===== src/rtl/aes_disp_pkg.sv =====
// Shared phase codes, display constants and FSM state type for the AES
// phase sequencer and its display consumers.
package aes_disp_pkg;

    localparam logic [3:0] PH_IDLE       = 4'd0;
    localparam logic [3:0] PH_LOAD       = 4'd1;
    localparam logic [3:0] PH_ROUND_BASE = 4'd1;
    localparam logic [3:0] PH_DONE       = 4'd12;
    localparam logic [3:0] PH_ERROR      = 4'd15;

    localparam int N_ROUNDS_DEF = 10;

    localparam logic [7:0] DISP_ERROR = 8'hEE;

    typedef enum logic [2:0] {
        ST_IDLE,
        ST_LOAD,
        ST_ROUND,
        ST_DONE,
        ST_ERROR
    } state_t;

endpackage


===== src/rtl/phase_watchdog.sv =====
// Stall watchdog: counts enabled cycles since the last clear and flags
// expiry once the count reaches TIMEOUT-1.
module phase_watchdog #(
    parameter int TIMEOUT = 1024
) (
    input  logic clk,
    input  logic rst,
    input  logic clear,
    input  logic enable,
    output logic expired
);

    localparam int CW = (TIMEOUT > 1) ? $clog2(TIMEOUT) : 1;
    localparam logic [CW-1:0] LIMIT = CW'(TIMEOUT - 1);

    logic [CW-1:0] count;

    always_ff @(posedge clk) begin
        if (rst || clear || !enable) begin
            count <= '0;
        end else if (count != LIMIT) begin
            count <= count + 1'b1;
        end
    end

    assign expired = enable && (count == LIMIT);

endmodule


===== src/rtl/aes_phase_sequencer.sv =====
// Sequences one AES-128 run: start pulse, round tracking, result latch,
// byte stepping for the display, and stall detection.
module aes_phase_sequencer
    import aes_disp_pkg::*;
#(
    parameter int N_ROUNDS = N_ROUNDS_DEF,
    parameter int TIMEOUT  = 1024
) (
    input  logic         clk,
    input  logic         rst,
    input  logic         start,
    input  logic         set,
    input  logic         aes_round_tick,
    input  logic         aes_done,
    input  logic [127:0] aes_result,
    output logic         aes_start,
    output logic         busy,
    output logic [3:0]   cur_phase,
    output logic [7:0]   seven_num
);

    localparam logic [3:0] LAST_ROUND = 4'(N_ROUNDS);

    state_t       state, state_n;
    logic [3:0]   round, round_n;
    logic [3:0]   byte_idx, byte_idx_n;
    logic [127:0] result, result_n;
    logic [3:0]   phase_n;
    logic [7:0]   seven_n;
    logic [7:0]   round_disp;
    logic         wd_clear, wd_enable, wd_expired;

    assign wd_enable = (state == ST_LOAD) || (state == ST_ROUND);
    assign wd_clear  = (state_n != state) || aes_round_tick;

    phase_watchdog #(
        .TIMEOUT(TIMEOUT)
    ) u_watchdog (
        .clk    (clk),
        .rst    (rst),
        .clear  (wd_clear),
        .enable (wd_enable),
        .expired(wd_expired)
    );

    always_comb begin
        state_n    = state;
        round_n    = round;
        byte_idx_n = byte_idx;
        result_n   = result;
        case (state)
            ST_IDLE, ST_DONE, ST_ERROR: begin
                if (start) begin
                    state_n    = ST_LOAD;
                    round_n    = '0;
                    byte_idx_n = '0;
                end else if ((state == ST_DONE) && set) begin
                    byte_idx_n = byte_idx + 4'd1;
                end
            end
            ST_LOAD: begin
                if (aes_done || wd_expired) begin
                    state_n = ST_ERROR;
                end else begin
                    state_n = ST_ROUND;
                    round_n = 4'd1;
                end
            end
            ST_ROUND: begin
                // done outranks a coincident tick, but only counts on the last round
                if (aes_done) begin
                    if (round == LAST_ROUND) begin
                        state_n  = ST_DONE;
                        result_n = aes_result;
                    end else begin
                        state_n = ST_ERROR;
                    end
                end else if (aes_round_tick) begin
                    if (round < LAST_ROUND) begin
                        round_n = round + 4'd1;
                    end else begin
                        state_n = ST_ERROR;
                    end
                end else if (wd_expired) begin
                    state_n = ST_ERROR;
                end
            end
            default: state_n = ST_IDLE;
        endcase
    end

    // Outputs are derived from next-state values so they register alongside the state.
    always_comb begin
        phase_n    = PH_IDLE;
        seven_n    = '0;
        round_disp = (round_n >= 4'd10) ? {4'd1, round_n - 4'd10} : {4'd0, round_n};
        case (state_n)
            ST_IDLE:  begin phase_n = PH_IDLE;  seven_n = '0; end
            ST_LOAD:  begin phase_n = PH_LOAD;  seven_n = '0; end
            ST_ROUND: begin
                phase_n = PH_ROUND_BASE + round_n;
                seven_n = round_disp;
            end
            ST_DONE: begin
                phase_n = PH_DONE;
                // top bit of byte i sits at 127-8*i == {~i, 3'b111}
                seven_n = result_n[{~byte_idx_n, 3'b111} -: 8];
            end
            ST_ERROR: begin phase_n = PH_ERROR; seven_n = DISP_ERROR; end
            default:  begin phase_n = PH_IDLE;  seven_n = '0; end
        endcase
    end

    always_ff @(posedge clk) begin
        if (rst) begin
            state     <= ST_IDLE;
            round     <= '0;
            byte_idx  <= '0;
            result    <= '0;
            cur_phase <= PH_IDLE;
            seven_num <= '0;
            busy      <= 1'b0;
            aes_start <= 1'b0;
        end else begin
            state     <= state_n;
            round     <= round_n;
            byte_idx  <= byte_idx_n;
            result    <= result_n;
            cur_phase <= phase_n;
            seven_num <= seven_n;
            busy      <= (state_n == ST_LOAD) || (state_n == ST_ROUND);
            aes_start <= (state_n == ST_LOAD);
        end
    end

endmodule


===== config.mk =====
export PLATFORM = asap7
export DESIGN_NAME = aes_phase_sequencer
export DESIGN_NICKNAME = d
export VERILOG_FILES = /design/src/rtl/aes_disp_pkg.sv /design/src/rtl/phase_watchdog.sv /design/src/rtl/aes_phase_sequencer.sv
export SDC_FILE = /design/constraint.sdc
export NUM_CORES = 1
export LEC_CHECK = 0
export CORE_MARGIN = 2
export CORE_UTILIZATION = 50
export CORNER = BC
export DETAILED_ROUTE_END_ITERATION = 8
export DONT_BUFFER_PORTS = 1
export GPL_ROUTABILITY_DRIVEN = 0
export PLACE_DENSITY = 0.68
export SKIP_LAST_GASP = 1
export SYNTH_ARGS = -nofsm -noshare
export SYNTH_HDL_FRONTEND = slang
export SYNTH_SLANG_ARGS = --single-unit

===== constraint.sdc =====
# times in ps, capacitances in fF
create_clock -name clk -period 420 [get_ports clk]
set_input_delay 42 -clock clk [delete_from_list [all_inputs] [get_ports clk]]
set_output_delay 42 -clock clk [all_outputs]
set_load 1 [all_outputs]

==> Yosys cells after proc, flatten, opt, wreduce, memory -nomap -nowiden <==
Cells that the tools add are included.
{ "totals": {"mem_count": 0, "out_inout_bits": 14, "ff_bits": 163, "latch_bits": 0, "rom_bits": 0, "ramBits": 0, "in_bits": 134} }
{ "classes": {"shift": 1, "n_eq_ne": 12, "n_bitwise": 1, "add_sub_neg": 5, "muxes": 23, "div_mod_pow": 0, "order_cmp": 2, "n_reduce_logical": 11, "n_mul": 0} }
{ "op_table": {"columns": ["op", "count"], "rows": [
  ["$mux 128", 3],
  ["$shiftx 135x8->8", 1],
  ["$mux 4", 8],
  ["$pmux 8 s3", 1],
  ["$mux 3", 7],
  ["$pmux 4 s4", 1],
  ["$eq 3x2->1 const B", 4],
  ["$pmux 4 s3", 1],
  ["$add 10x1->10 const B", 1],
  ["$eq 10x10->1 const B", 1],
  ["$ne 10x10->1 const B", 1],
  ["$pmux 3 s3", 1],
  ["$add 4x1->4 const B", 2],
  ["$eq 3x1->1 const B", 2],
  ["$eq 3x3->1 const B", 2],
  ["$logic_or 1x1->1", 6],
  ["$mux 5", 1],
  ["$add 1x4->4 const A", 1],
  ["$eq 4x4->1 const B", 1],
  ["$ge 4x4->1 const B", 1],
  ["$lt 4x4->1 const B", 1],
  ["$not 4->4", 1],
  ["$sub 4x4->4 const B", 1],
  ["$logic_not 3->1", 1],
  ["4 further kinds", 5]
]} }

==> Depth between registers and ports, before layout <==
Gate-level depths: netlist (run 1).
{ "logic_depth": {"depth_word": 11, "depth_mapped": 12} }

==> By module <==
From an unflattened synthesis (run 1), not the netlist that was laid out.
{ "unflattened": {"cells_unflattened": 1119, "hier_area_um2": 137.154} }
{ "modules_own_cells": {"columns": ["module", "cells_each", "seq_area_each_um2", "area_each_um2", "n_inst"], "rows": [
  ["aes_phase_sequencer", 1071, 44.615, 130.374, 1],
  ["phase_watchdog", 48, 2.916, 6.780, 1]
]} }

==> Worst setup path before layout (run 1) <==
OpenSTA, ideal clock, no wires.
{ "synth_timing": {"path_type": "register to register", "start": "reg state[0]", "end": "reg u_watchdog.count[8]", "setup_ps": 15.3, "synth_period_minus_slack_ps": 282.0, "slack_ps": 138.0, "stages_incl_launch_ff": 10, "arrival_ps": 266.8, "path_cell_list": "DFFHQNx1 -> NAND2x1 -> NOR2x1 -> NAND2x1 -> BUFx2 -> BUFx3 -> AND3x1 -> OA21x2 -> AND5x1 -> OA211x2"} }
{ "synth_between": {"elab_chain_len": 11, "word_cells_on_any_way": 21, "cone_classes": "5 x eq/ne; 7 x mux; 9 x reduce/logical"} }
{ "synth_lines": {"columns": ["item", "line", "source"], "rows": [
  ["start, declared", "aes_phase_sequencer.sv:24", "state_t state, state_n;"],
  ["start signal, assigned", "aes_phase_sequencer.sv:125", "state <= state_n;"],
  ["$eq 3x1->1 or $eq 3x2->1 (tied branches)", "aes_phase_sequencer.sv:33, aes_phase_sequencer.sv:51", null],
  ["$logic_or 1x1->1", "aes_phase_sequencer.sv:33", "assign wd_enable = (state == ST_LOAD) || (state == ST_ROUND);"],
  ["$logic_and 1x1->1", "phase_watchdog.sv:26", "assign expired = enable && (count == LIMIT);"],
  ["$mux 3", "aes_phase_sequencer.sv:84", "end else if (wd_expired) begin"],
  ["$mux 3", "aes_phase_sequencer.sv:78", "end else if (aes_round_tick) begin"],
  ["$mux 3", "aes_phase_sequencer.sv:71", "if (aes_done) begin"],
  ["$pmux 3 s3", "aes_phase_sequencer.sv:51", "case (state)"],
  ["$ne 3x3->1", "aes_phase_sequencer.sv:34", "assign wd_clear = (state_n != state) || aes_round_tick;"],
  ["$logic_or 1x1->1", "aes_phase_sequencer.sv:34", null],
  ["$logic_or 1x1->1", "phase_watchdog.sv:19", "if (rst || clear || !enable) begin"],
  ["$logic_or 1x1->1 *", "phase_watchdog.sv:19", null],
  ["end signal, assigned", "phase_watchdog.sv:22", "count <= count + 1'b1;"],
  ["end, declared", "phase_watchdog.sv:16", "logic [CW-1:0] count;"]
]} }
Mark *: on every way between the ends. The rest lies on a longest branch, timed or not.
A chain may end at the register's enable or synchronous reset.

==> Worst setup path after layout (run 1) <==
{ "layout_timing": {"start": "reg state[2]", "end": "reg seven_num[6]"} }
{ "layout_between": {"elab_chain_len": 9, "word_cells_on_any_way": 27, "cone_classes": "7 x eq/ne; 1 x shift; 12 x mux; 1 x bitwise; 6 x reduce/logical"} }
{ "layout_lines": {"columns": ["item", "line", "source"], "rows": [
  ["branches (longest 8 deep; another with $shiftx 135x8->8)", null, null],
  ["$pmux 8 s3 *", "aes_phase_sequencer.sv:97", "case (state_n)"],
  ["end signal, assigned", "aes_phase_sequencer.sv:130", "seven_num <= seven_n;"],
  ["end, declared", "aes_phase_sequencer.sv:19", "output logic [7:0] seven_num"]
]} }
Mark *: on every way between the ends.

==> results of run 1 <==
## worst max-delay path: stages (launching register included)
cell and delay (ps):
DFFHQNx1 64, INVx1 29, OA211x2 28, AOI221x1 22, AND2x2 48, BUFx3 40
OR3x1 24, OA211x2 25, OA22x2 19, AO21x1 15, OA21x2 16
## logic make-up after synthesis
family,after synthesis
compound gates,331
xor+xnor,5
buf+inv,142
flops,163
simple gates,451
## cells in the final DEF (no fill, tap or decap), types with 40 or more instances in the layout
cell type / synthesis / layout
AND2x2: 40 / 40
AND3x1: 98 / 98
AO21x1: 115 / 115
BUFx2: 85 / 204
DFFHQNx1: 163 / 163
INVx1: 43 / 42
NAND2x1: 156 / 154
OA211x2: 112 / 112
OR3x1: 83 / 83
## what timing repair did
action,CTS,global route
hold buffers,197,6
setup buffers,0,0
hold endpoints to repair,133,6
## routing by layer
layer | routed length (µm) | share of wire (%)
M2 | 1330 | 36
M3 | 1702 | 46
M4 | 517 | 14
M5 | 137 | 3.7
M6 | 0 | 0
M7 | 0 | 0
## layout make-up
cell class	instances	area, µm²	share of cell area (%)
flip-flops and latches	163	47.53	30.64
inverters	46	2.070	1.335
clock inverters	7	0.8165	0.5263
well taps	120	3.499	2.256
clock buffers	25	5.365	3.459
repair buffers	227	17.31	11.16
multi-input cells	787	78.54	50.63
## flip-flops by register name, indices dropped and copies added, names as in the netlist
name,cells
state,3
byte_idx,4
seven_num,8
cur_phase,4
round,4
aes_start,1
busy,1
result,128
u_watchdog.count,10
## per-stage QoR
stage / util, % / hold slack (ps) / instance area, µm² / setup slack (ps) / std cells
floorplan: - / 42.56 / 135.2 / 138.0 / 1092
global placement: 50.61 / 41.11 / 134.2 / 74.07 / 1140
detailed placement: 50.61 / 41.21 / 134.2 / 73.25 / 1140
CTS: 58.36 / 0.04168 / 154.7 / 74.86 / 1369
global route: 58.53 / 0.5064 / 155.1 / 52.27 / 1375
finish: 58.53 / 1.511 / 155.1 / 64.53 / 1375
## final timing paths
kind                            slack, ps           end  cells after the start  startpoint
worst min-delay path                    2  cur_phase[3]                      2         rst
worst max register to register         65  seven_num[6]                     10    state[2]
worst min register to register         44    result[28]                      2  result[28]
worst max-delay path                   65  seven_num[6]                     10    state[2]
## where the power goes
part / leakage [µW] / internal (µW) / switching [µW] / total, µW
Sequential: 0.0269 / 589 / 2.93 / 592
Combinational: 0.0747 / 44.6 / 43.9 / 88.5
Clock: 0.00562 / 371 / 247 / 618
Total: 0.107 / 1000 / 294 / 1300
## synth_stat cells (14+ instances only)
cell type and n:
AO221x1 19, AO21x1 115, INVx1 43, OA21x2 20, NOR2x1 21, AND2x2 40, BUFx2 85, OA211x2 112
OR3x1 83, NAND2x1 156, AND3x1 98, DFFHQNx1 163, AOI211x1 14, AND4x1 21
==> impl_results.md, run 1 <==
* Result of the run: finished, final reports clean
* Starting DRT DRC Count at 309
* Diodes inserted at 0
* Startpoint type of the worst setup path: register
* Final hold vios at 0
* Least-Margin Pin Slew at 140.4 ps
* Number of nets with antenna violations after routing at 0
* Number of DRC violations after detailed routing at 0
* FFs w/ async S/R, synth at 0%
* Most heavily used metal layer in global routing: M2
* Synth Flop Type: DFFHQNx1
* Area share of the largest cell type after synthesis at 35.16%
* Skew-Pair Late Insertion Delay at 67 ps
* Synth Cell Area at 135.2 µm²
* GRT Resource Usage Total at 10.32%
* Area of the core region at 265.1 µm²
* Minimum clock period after layout at 355.5 ps
* Quantity of I/O buffers inserted on ports at 0
* Post-synthesis cell count at 1,092
* Per-cell routed wire length at 2.682 µm
* Critical Path Sink Type: register
* #FFs+latches synth at 163
* Largest cells by area after synthesis: DFFHQNx1 (35%), NAND2x1 (10%), OA211x2 (9.7%)
* Maximum fanout along the worst path at 30
* Pins over their slew limit at 0
* DRT Pass-1 Iters at 4
* Count of fill cells added during filler insertion at 1,391
* HPWL reported at the end of detailed placement at 2.426 mm
* Data arrival time of the worst path at 414 ps
* Deepest level of the CTS H-tree at 4
* M3 GRT Util at 19.80%
* Chip height at 20.44 µm
* Setup clock skew after layout at 8.631 ps
* Clock transition at the registers of the reported paths at 15 ps
* Power Density at 8369 nW/µm²
* Width of the die at 20.44 µm
* Maximum frequency from static timing analysis at 2.813 GHz
* Unrepaired setup endpoints after global routing: false
* Combinational family with the most area after synthesis: simple AND/OR/NAND/NOR gates
* Grt ovf at 0
* Peak VDD IR at 0.003365 V
* Leakage power total at 0.1072 µW
* Clock buffers created by TritonCTS at 17
* Total chip power at 1298 µW
* Max_slew headroom at 56.13%
* Via density per instance at 8.257
* Nets at 1,376
* XOR/XNOR Fraction of Synth Area at 0.5932%
* Post-CTS sizing at 0
* Arithmetic-cell share of the synthesized area counting full adders, half adders and majority gates at 0%
* Row count at 60
* Effective utilization at floorplan at 51.00%
* Worst-case clock buffer depth at 2
* Area of the die at 417.9 µm²
* Type of the worst setup path: reg -> reg
* Number of global-route vias before repair at 10,033
* Post-Syn Area per Cell at 0.1238 µm²
* Grt M4 use at 3.866%
* Fraction of layout cells with a size suffix above 1 at 37.13%
* Required time at the endpoint of the critical path at 479 ps
* Final period util at 84.64%
* Compound-cell area share of the yosys netlist at 27.52%
* Synthesized netlist net count at 1,226
* Cell chosen for the clock root: BUFx4
* CTS tree: done
* Post-synthesis cell type count at 34
* Number of top-level pins at 148
* Largest net degree at the start of global routing at 61
* Hold Crit Class: in -> reg
* Most area-hungry cell type in the Yosys netlist: DFFHQNx1
* Synth Warn # at 1
* Vias at 11,353
* Setup_tns at 0 ps
* Clock sink count at 163
* Max capacitance violation total at 0
* Global-route wire length before repair at 5.503 mm
* Simple-Gate Fraction of Synth Area at 29.91%
* M2 track demand over resource at 24.15%
* Final setup violation count at 0
* Wirelength, routed at 3.688 mm
* Syn-to-layout area delta at 14.77%
* Portion of the post-synthesis area used by sequential elements at 35.16%
No activity file was read; power rests on OpenSTA's default activity.
==> run 2: changes to the inputs <==
--- a/config.mk
+++ b/config.mk
@@ -11,7 +11,7 @@
 export DETAILED_ROUTE_END_ITERATION = 8
 export DONT_BUFFER_PORTS = 1
 export GPL_ROUTABILITY_DRIVEN = 0
-export PLACE_DENSITY = 0.68
+export PLACE_DENSITY = 0.7
 export SKIP_LAST_GASP = 1
 export SYNTH_ARGS = -nofsm -noshare
 export SYNTH_HDL_FRONTEND = slang
==> constraint.sdc (replaced) <==
# times in ps, capacitances in fF
create_clock -name clk -period 320 [get_ports clk]
set_input_delay 32 -clock clk [delete_from_list [all_inputs] [get_ports clk]]
set_output_delay 32 -clock clk [all_outputs]
set_load 1 [all_outputs]
==> impl_results.md, run 2 (synthesis gave the netlist of run 1 again) <==
* Result of the run: finished, final reports clean
* Post-route cell area at 167.3 µm²
* Quantity of I/O buffers inserted on ports at 0
* Unrepaired setup endpoints after global routing: false
* Width of the die at 20.44 µm
* Skew-Pair Late Insertion Delay at 65 ps
* Minimum clock period after layout at 313.0 ps
* Leakage power total at 0.1196 µW
* Peak VDD IR at 0.005535 V
* Maximum fanout along the worst path at 30
* Area of the die at 417.9 µm²
* Least-Margin Pin Slew at 107.5 ps
* Buffers plus inverters on the worst setup path at 2
* Pins over their slew limit at 0
* Post-route non-filler standard cell count at 1,519
* Type of the worst setup path: reg -> reg
* Setup_tns at 0 ps
* Most used cells in the layout excluding fill and tap cells: BUFx2 (329), DFFHQNx1 (161), NAND2x1 (154)
* Setup clock skew after layout at 4.945 ps
* Leading cell type in the layout, fill and taps excluded: BUFx2
* Deepest level of the CTS H-tree at 4
* Grt ovf at 0
* Power Density at 10,880 nW/µm²
* Largest regs: result (128), u_watchdog.count (10), seven_num (8)
* Final period util at 97.81%
* Clock buffers created by TritonCTS at 17
* HPWL reported at the end of detailed placement at 2.543 mm
* Clock sink count at 163
* Per-cell routed wire length at 2.601 µm
* Cell count after placement at 1,159
* Worst-case clock buffer depth at 2
* Critical path's top delay family: compound AO/OA/AOI/OAI gates
* Data arrival time of the worst path at 363 ps
* Row count at 60
* Standard cell area after detailed placement at 136.2 µm²
* Global-route wire length before repair at 5.667 mm
* GRT Resource Usage Total at 10.69%
* Diodes inserted at 0
* Nets at 1,520
* DRT Pass-1 Iters at 4
* Critical Path Sink Type: register
* Via density per instance at 8.080
* Number of nets with antenna violations after routing at 0
* Max capacitance violation total at 0
* Number of global-route vias before repair at 10,468
* Master of the slowest instance on the critical path: DFFHQNx2
* Cell repeated most along the worst path: OAI22x1
* Delay of the slowest cell on the worst path at 56 ps
* Starting DRT DRC Count at 424
* Final setup violation count at 0
* Count of fill cells added during filler insertion at 1,338
* Wirelength, routed at 3.951 mm
* Final hold vios at 0
* Crit path cell chain: INVx2 -> OA21x2 -> AOI221x1 -> BUFx4f -> AND4x1 -> OR5x1 -> OAI22x1 -> OAI21x1 -> OA31x2 -> OAI22x1
* Vias at 12,274
* Number of top-level pins at 148
* Chip height at 20.44 µm
* Required time at the endpoint of the critical path at 370 ps
* Max_slew headroom at 66.40%
* Effective utilization at floorplan at 51.00%
* Clock transition at the registers of the reported paths at 13 ps
* Hold Crit Class: in -> reg
* Cell chosen for the clock root: BUFx4
* Startpoint type of the worst setup path: register
* Largest Register: result
* Syn-to-layout area delta at 23.77%
* Area of the core region at 265.1 µm²
* Number of DRC violations after detailed routing at 0
* Largest net degree at the start of global routing at 82
* Maximum frequency from static timing analysis at 3.195 GHz
* Flip-flop count of the largest register after layout at 128
* CTS tree: done
* Fraction of layout cells with a size suffix above 1 at 43.75%
==> run 2: area by class of cell <==
type	count	area [µm²]	share of cell area (%)
multi-input combinational	787	78.60	46.98
sequential	163	47.56	28.43
inverter	46	2.070	1.237
clock inverter	4	0.6124	0.3660
clock buffer	28	6.357	3.800
timing repair buffer	371	28.61	17.10
tap	120	3.499	2.092
==> run 2: worst min-delay path, stage by stage <==
cell    delay (ps)
BUFx2           11
OR3x1           21
AND3x1          14
==> run 2: metal layers <==
layer	global-route usage, %	up-vias	wire [µm]
M1	-	4540	-
M2	25.04	6562	1434
M3	19.88	1050	1788
M4	4.325	122	548
M5	3.249	0	180
M6	0	0	0
M7	0	-	0
==> run 2: metrics by stage <==
| stage | power (µW) | worst slack [ps] | hold slack [ps] | util (%) |
|---|---|---|---|---|
| 5_1_grt | 1845 | 0.6534 | 0.02898 | 63.12 |
| 2_1_floorplan | 875.8 | 37.98 | 39.03 | - |
| 3_3_place_gp | 880.1 | 11.96 | 31.22 | 51.39 |
| 4_1_cts | 1792 | 7.702 | -8.886 | 60.59 |
| 3_5_place_dp | 880.3 | 8.855 | 31.51 | 51.39 |
| 6_report | 1820 | 6.994 | 3.299 | 63.12 |
==> run 2: report_power, final <==
part | leakage, µW | internal [µW] | switching (µW) | total, µW
Combinational | 0.0861 | 78.2 | 66.1 | 144
Clock | 0.00649 | 573 | 327 | 900
Sequential | 0.0270 | 773 | 3.05 | 776
==> run 2: repair_timing <==
action                                 CTS  global route
resized for setup                        0             4
endpoints found under the hold margin  145            87
hold buffers                           239            87
setup buffers                            0             2
setup endpoints to repair                0             6
==> run 2: worst paths after layout <==
kind,end,slack (ps),startpoint,depth (start not counted)
worst max-delay path,seven_num[0],7,state[1],10
worst min-delay path,result[28],3,aes_result[28],3
worst max register to register,seven_num[0],7,state[1],10
worst min register to register,result[63],44,result[63],2
==> run 3: changes to the inputs <==
--- a/config.mk
+++ b/config.mk
@@ -5,6 +5,7 @@
 export SDC_FILE = /design/constraint.sdc
 export NUM_CORES = 1
 export LEC_CHECK = 0
+export ABC_AREA = 1
 export CORE_MARGIN = 2
 export CORE_UTILIZATION = 50
 export CORNER = BC
@@ -12,6 +13,7 @@
 export DONT_BUFFER_PORTS = 1
 export GPL_ROUTABILITY_DRIVEN = 0
 export PLACE_DENSITY = 0.7
+export REMOVE_ABC_BUFFERS = 1
 export SKIP_LAST_GASP = 1
 export SYNTH_ARGS = -nofsm -noshare
 export SYNTH_HDL_FRONTEND = slang
==> impl_results.md, run 3 <==
* Max_slew headroom at 32.42%
* Number of top-level pins at 148
* Nets at 1,517
* Number of global-route vias before repair at 9,788
* Most area-hungry cell type in the Yosys netlist: DFFHQNx1
* Diodes inserted at 0
* Largest Register: result
* Worst setup margin at -2.075 ps
* Most used cells in the layout excluding fill and tap cells: BUFx2 (251), DFFHQNx1 (159), NOR2x1 (156)
* Row count at 61
* Largest regs: result (128), u_watchdog.count (10), seven_num (8)
* Standard cell area after detailed placement at 142.6 µm²
* Startpoint type of the worst setup path: register
* Portion of the post-synthesis area used by sequential elements at 33.37%
* Simple-Gate Fraction of Synth Area at 30.14%
* Result of the run: finished, violations left
* Power Density at 10,110 nW/µm²
* Master of the slowest instance on the critical path: DFFHQNx2
* Compound-cell area share of the yosys netlist at 27.94%
* Pins over their slew limit at 0
* HPWL reported at the end of detailed placement at 2.174 mm
* Cell with the most instances after synthesis: DFFHQNx1
* Final setup violation count at 3
* CTS tree: done
* Final hold vios at 0
* Area of the core region at 276.6 µm²
* #FFs+latches synth at 163
* Crit path cell chain: INVx3 -> NAND3x2 -> AOI21x1 -> AOI21x1 -> BUFx24 -> OAI21x1 -> AOI21x1 -> OAI21x1 -> AOI21x1 -> OAI21x1 -> AOI21x1
* Wirelength, routed at 3.252 mm
* GRT Resource Usage Total at 9.001%
* Largest cells by area after synthesis: DFFHQNx1 (33%), OAI21x1 (11%), NOR2x1 (9.6%)
* Peak VDD IR at 0.006389 V
* Post-synthesis cell count at 1,173
* Deepest level of the CTS H-tree at 4
* Maximum frequency from static timing analysis at 3.105 GHz
* Area of the die at 435.9 µm²
* Hold Crit Class: in -> reg
* DRT Pass-1 Iters at 6
* Quantity of I/O buffers inserted on ports at 0
* Largest net degree at the start of global routing at 98
* Via density per instance at 6.895
* Fraction of layout cells with a size suffix above 1 at 31.97%
* Buffers plus inverters on the worst setup path at 2
* Total chip power at 1688 µW
* Flip-flop count of the largest register after layout at 128
* Synth Warn # at 1
* Setup clock skew after layout at 4.855 ps
* FFs w/ async S/R, synth at 0%
* Maximum fanout along the worst path at 59
* Cell repeated most along the worst path: AOI21x1
* Worst hold slack at 1.752 ps
* Leading cell type in the layout, fill and taps excluded: BUFx2
* Critical path's top delay family: compound AO/OA/AOI/OAI gates
* M4 Wirelength at 294 µm
* Clock transition at the registers of the reported paths at 13 ps
* Width of the die at 20.88 µm
* Syn-to-layout area delta at 17.13%
* Per-cell routed wire length at 2.144 µm
* Leakage power total at 0.1109 µW
* Vias at 10,459
* Synth Flop Type: DFFHQNx1
* Minimum clock period after layout at 322.1 ps
* Grt ovf at 0
* Data arrival time of the worst path at 373 ps
* Post-route cell area at 166.9 µm²
* Chip height at 20.88 µm
* Combinational family with the most area after synthesis: simple AND/OR/NAND/NOR gates
* Area share of the largest cell type after synthesis at 33.37%
* Final period util at 100.6%
* Global-route wire length before repair at 5.080 mm
* Starting DRT DRC Count at 162
* Post-Syn Area per Cell at 0.1214 µm²
* Synth Cell Area at 142.4 µm²
* Clock sink count at 163
* Number of nets with antenna violations after routing at 0
* M3 WL post-DR at 1.564 mm
* Cell chosen for the clock root: BUFx4
* Least-Margin Pin Slew at 216.3 ps
* Top cell types by occurrence after synthesis: DFFHQNx1 (163), NOR2x1 (157), NAND2x1 (147)
* Sum of routed wire segments on M2 at 1.261 mm
* Clock buffers created by TritonCTS at 17
* Type of the worst setup path: reg -> reg
* Effective utilization at floorplan at 51.50%
* Violated checks: setup timing
* Max capacitance violation total at 0
* Core occupancy in the finished layout at 60.32%
* Required time at the endpoint of the critical path at 371 ps
* Unrepaired setup endpoints after global routing: false
* Critical Path Sink Type: register
* Arithmetic-cell share of the synthesized area counting full adders, half adders and majority gates at 0%
* Post-synthesis cell type count at 30
* Worst-case clock buffer depth at 2
* Number of DRC violations after detailed routing at 0
* XOR/XNOR Fraction of Synth Area at 0.5629%
* Skew-Pair Late Insertion Delay at 65 ps
* Delay of the slowest cell on the worst path at 54 ps
[run 3: cell count changes after synthesis, moves of 23 or more]
cell,change
AND3x1,-51
AO21x1,-58
AOI21x1,+97
BUFx2,-36
INVx1,+55
NAND3x1,+23
NOR2x1,+136
OA211x2,-112
OA21x2,+32
OAI21x1,+131
OR3x1,-82
[run 3: final cells by class]
class	instances	area [µm²]
fill	1464	109.7
tap	122	3.558
timing repair buffer	270	21.10
inverter	109	5.045
multi-input combinational	822	83.60
clock buffer	24	5.088
sequential	163	47.59
clock inverter	7	0.8748
[run 3: cells by family after synthesis]
group / count (synthesis)
AO/OA/AOI/OAI: 361
XOR/XNOR: 5
buffers and inverters: 188
flip-flops: 163
AND/OR/NAND/NOR: 456
[run 3: layer usage]
metal,global-route usage [%],vias to the layer above,part of all wire (%)
M7,0,-,0
M1,-,4209,-
M6,0,0,0
M2,20.50,5648,39
M4,2.677,102,9.0
M3,17.99,500,48
M5,2.629,0,4.0
[run 3: worst paths after layout]
check / startpoint / to / slack, ps / cells past startpoint
setup / recovery: state[0] / seven_num[3] / -2 / 11
setup reg to reg: state[0] / seven_num[3] / -2 / 11
hold / removal: aes_result[122] / result[122] / 2 / 4
hold reg to reg: result[125] / result[125] / 45 / 2
[run 3: report_power, final]
part           leakage, µW  total, µW  internal [µW]  switching [µW]
registers           0.0271        776            773            3.30
logic               0.0784        126           50.1            76.0
clock network      0.00541        785            464             321
total                0.111       1690           1290             400
[run 3: worst register-to-register path, stage by stage, from the launching register on]
cell and delay [ps]:
DFFHQNx2 54, INVx3 14, NAND3x2 20, AOI21x1 24, AOI21x1 26, BUFx24 27, OAI21x1 90, AOI21x1 13
OAI21x1 10, AOI21x1 13, OAI21x1 9, AOI21x1 11
[run 3: what timing repair did]
action                                  in CTS  in global routing
endpoints found under the setup margin       0                  5
gates resized for setup                      0                  4
hold buffers                               248                  1
endpoints found under the hold margin      140                  1
setup buffers                                0                  1
[run 3: metrics by stage]
stage,TNS [ps],setup slack [ps],instances
2_1_floorplan,-17556,-224.5,1094
3_3_place_gp,0,26.74,1236
3_5_place_dp,0,22.25,1236
4_1_cts,0,19.11,1515
5_1_grt,0,0.8901,1517
6_report,-5.000,-2.075,1517
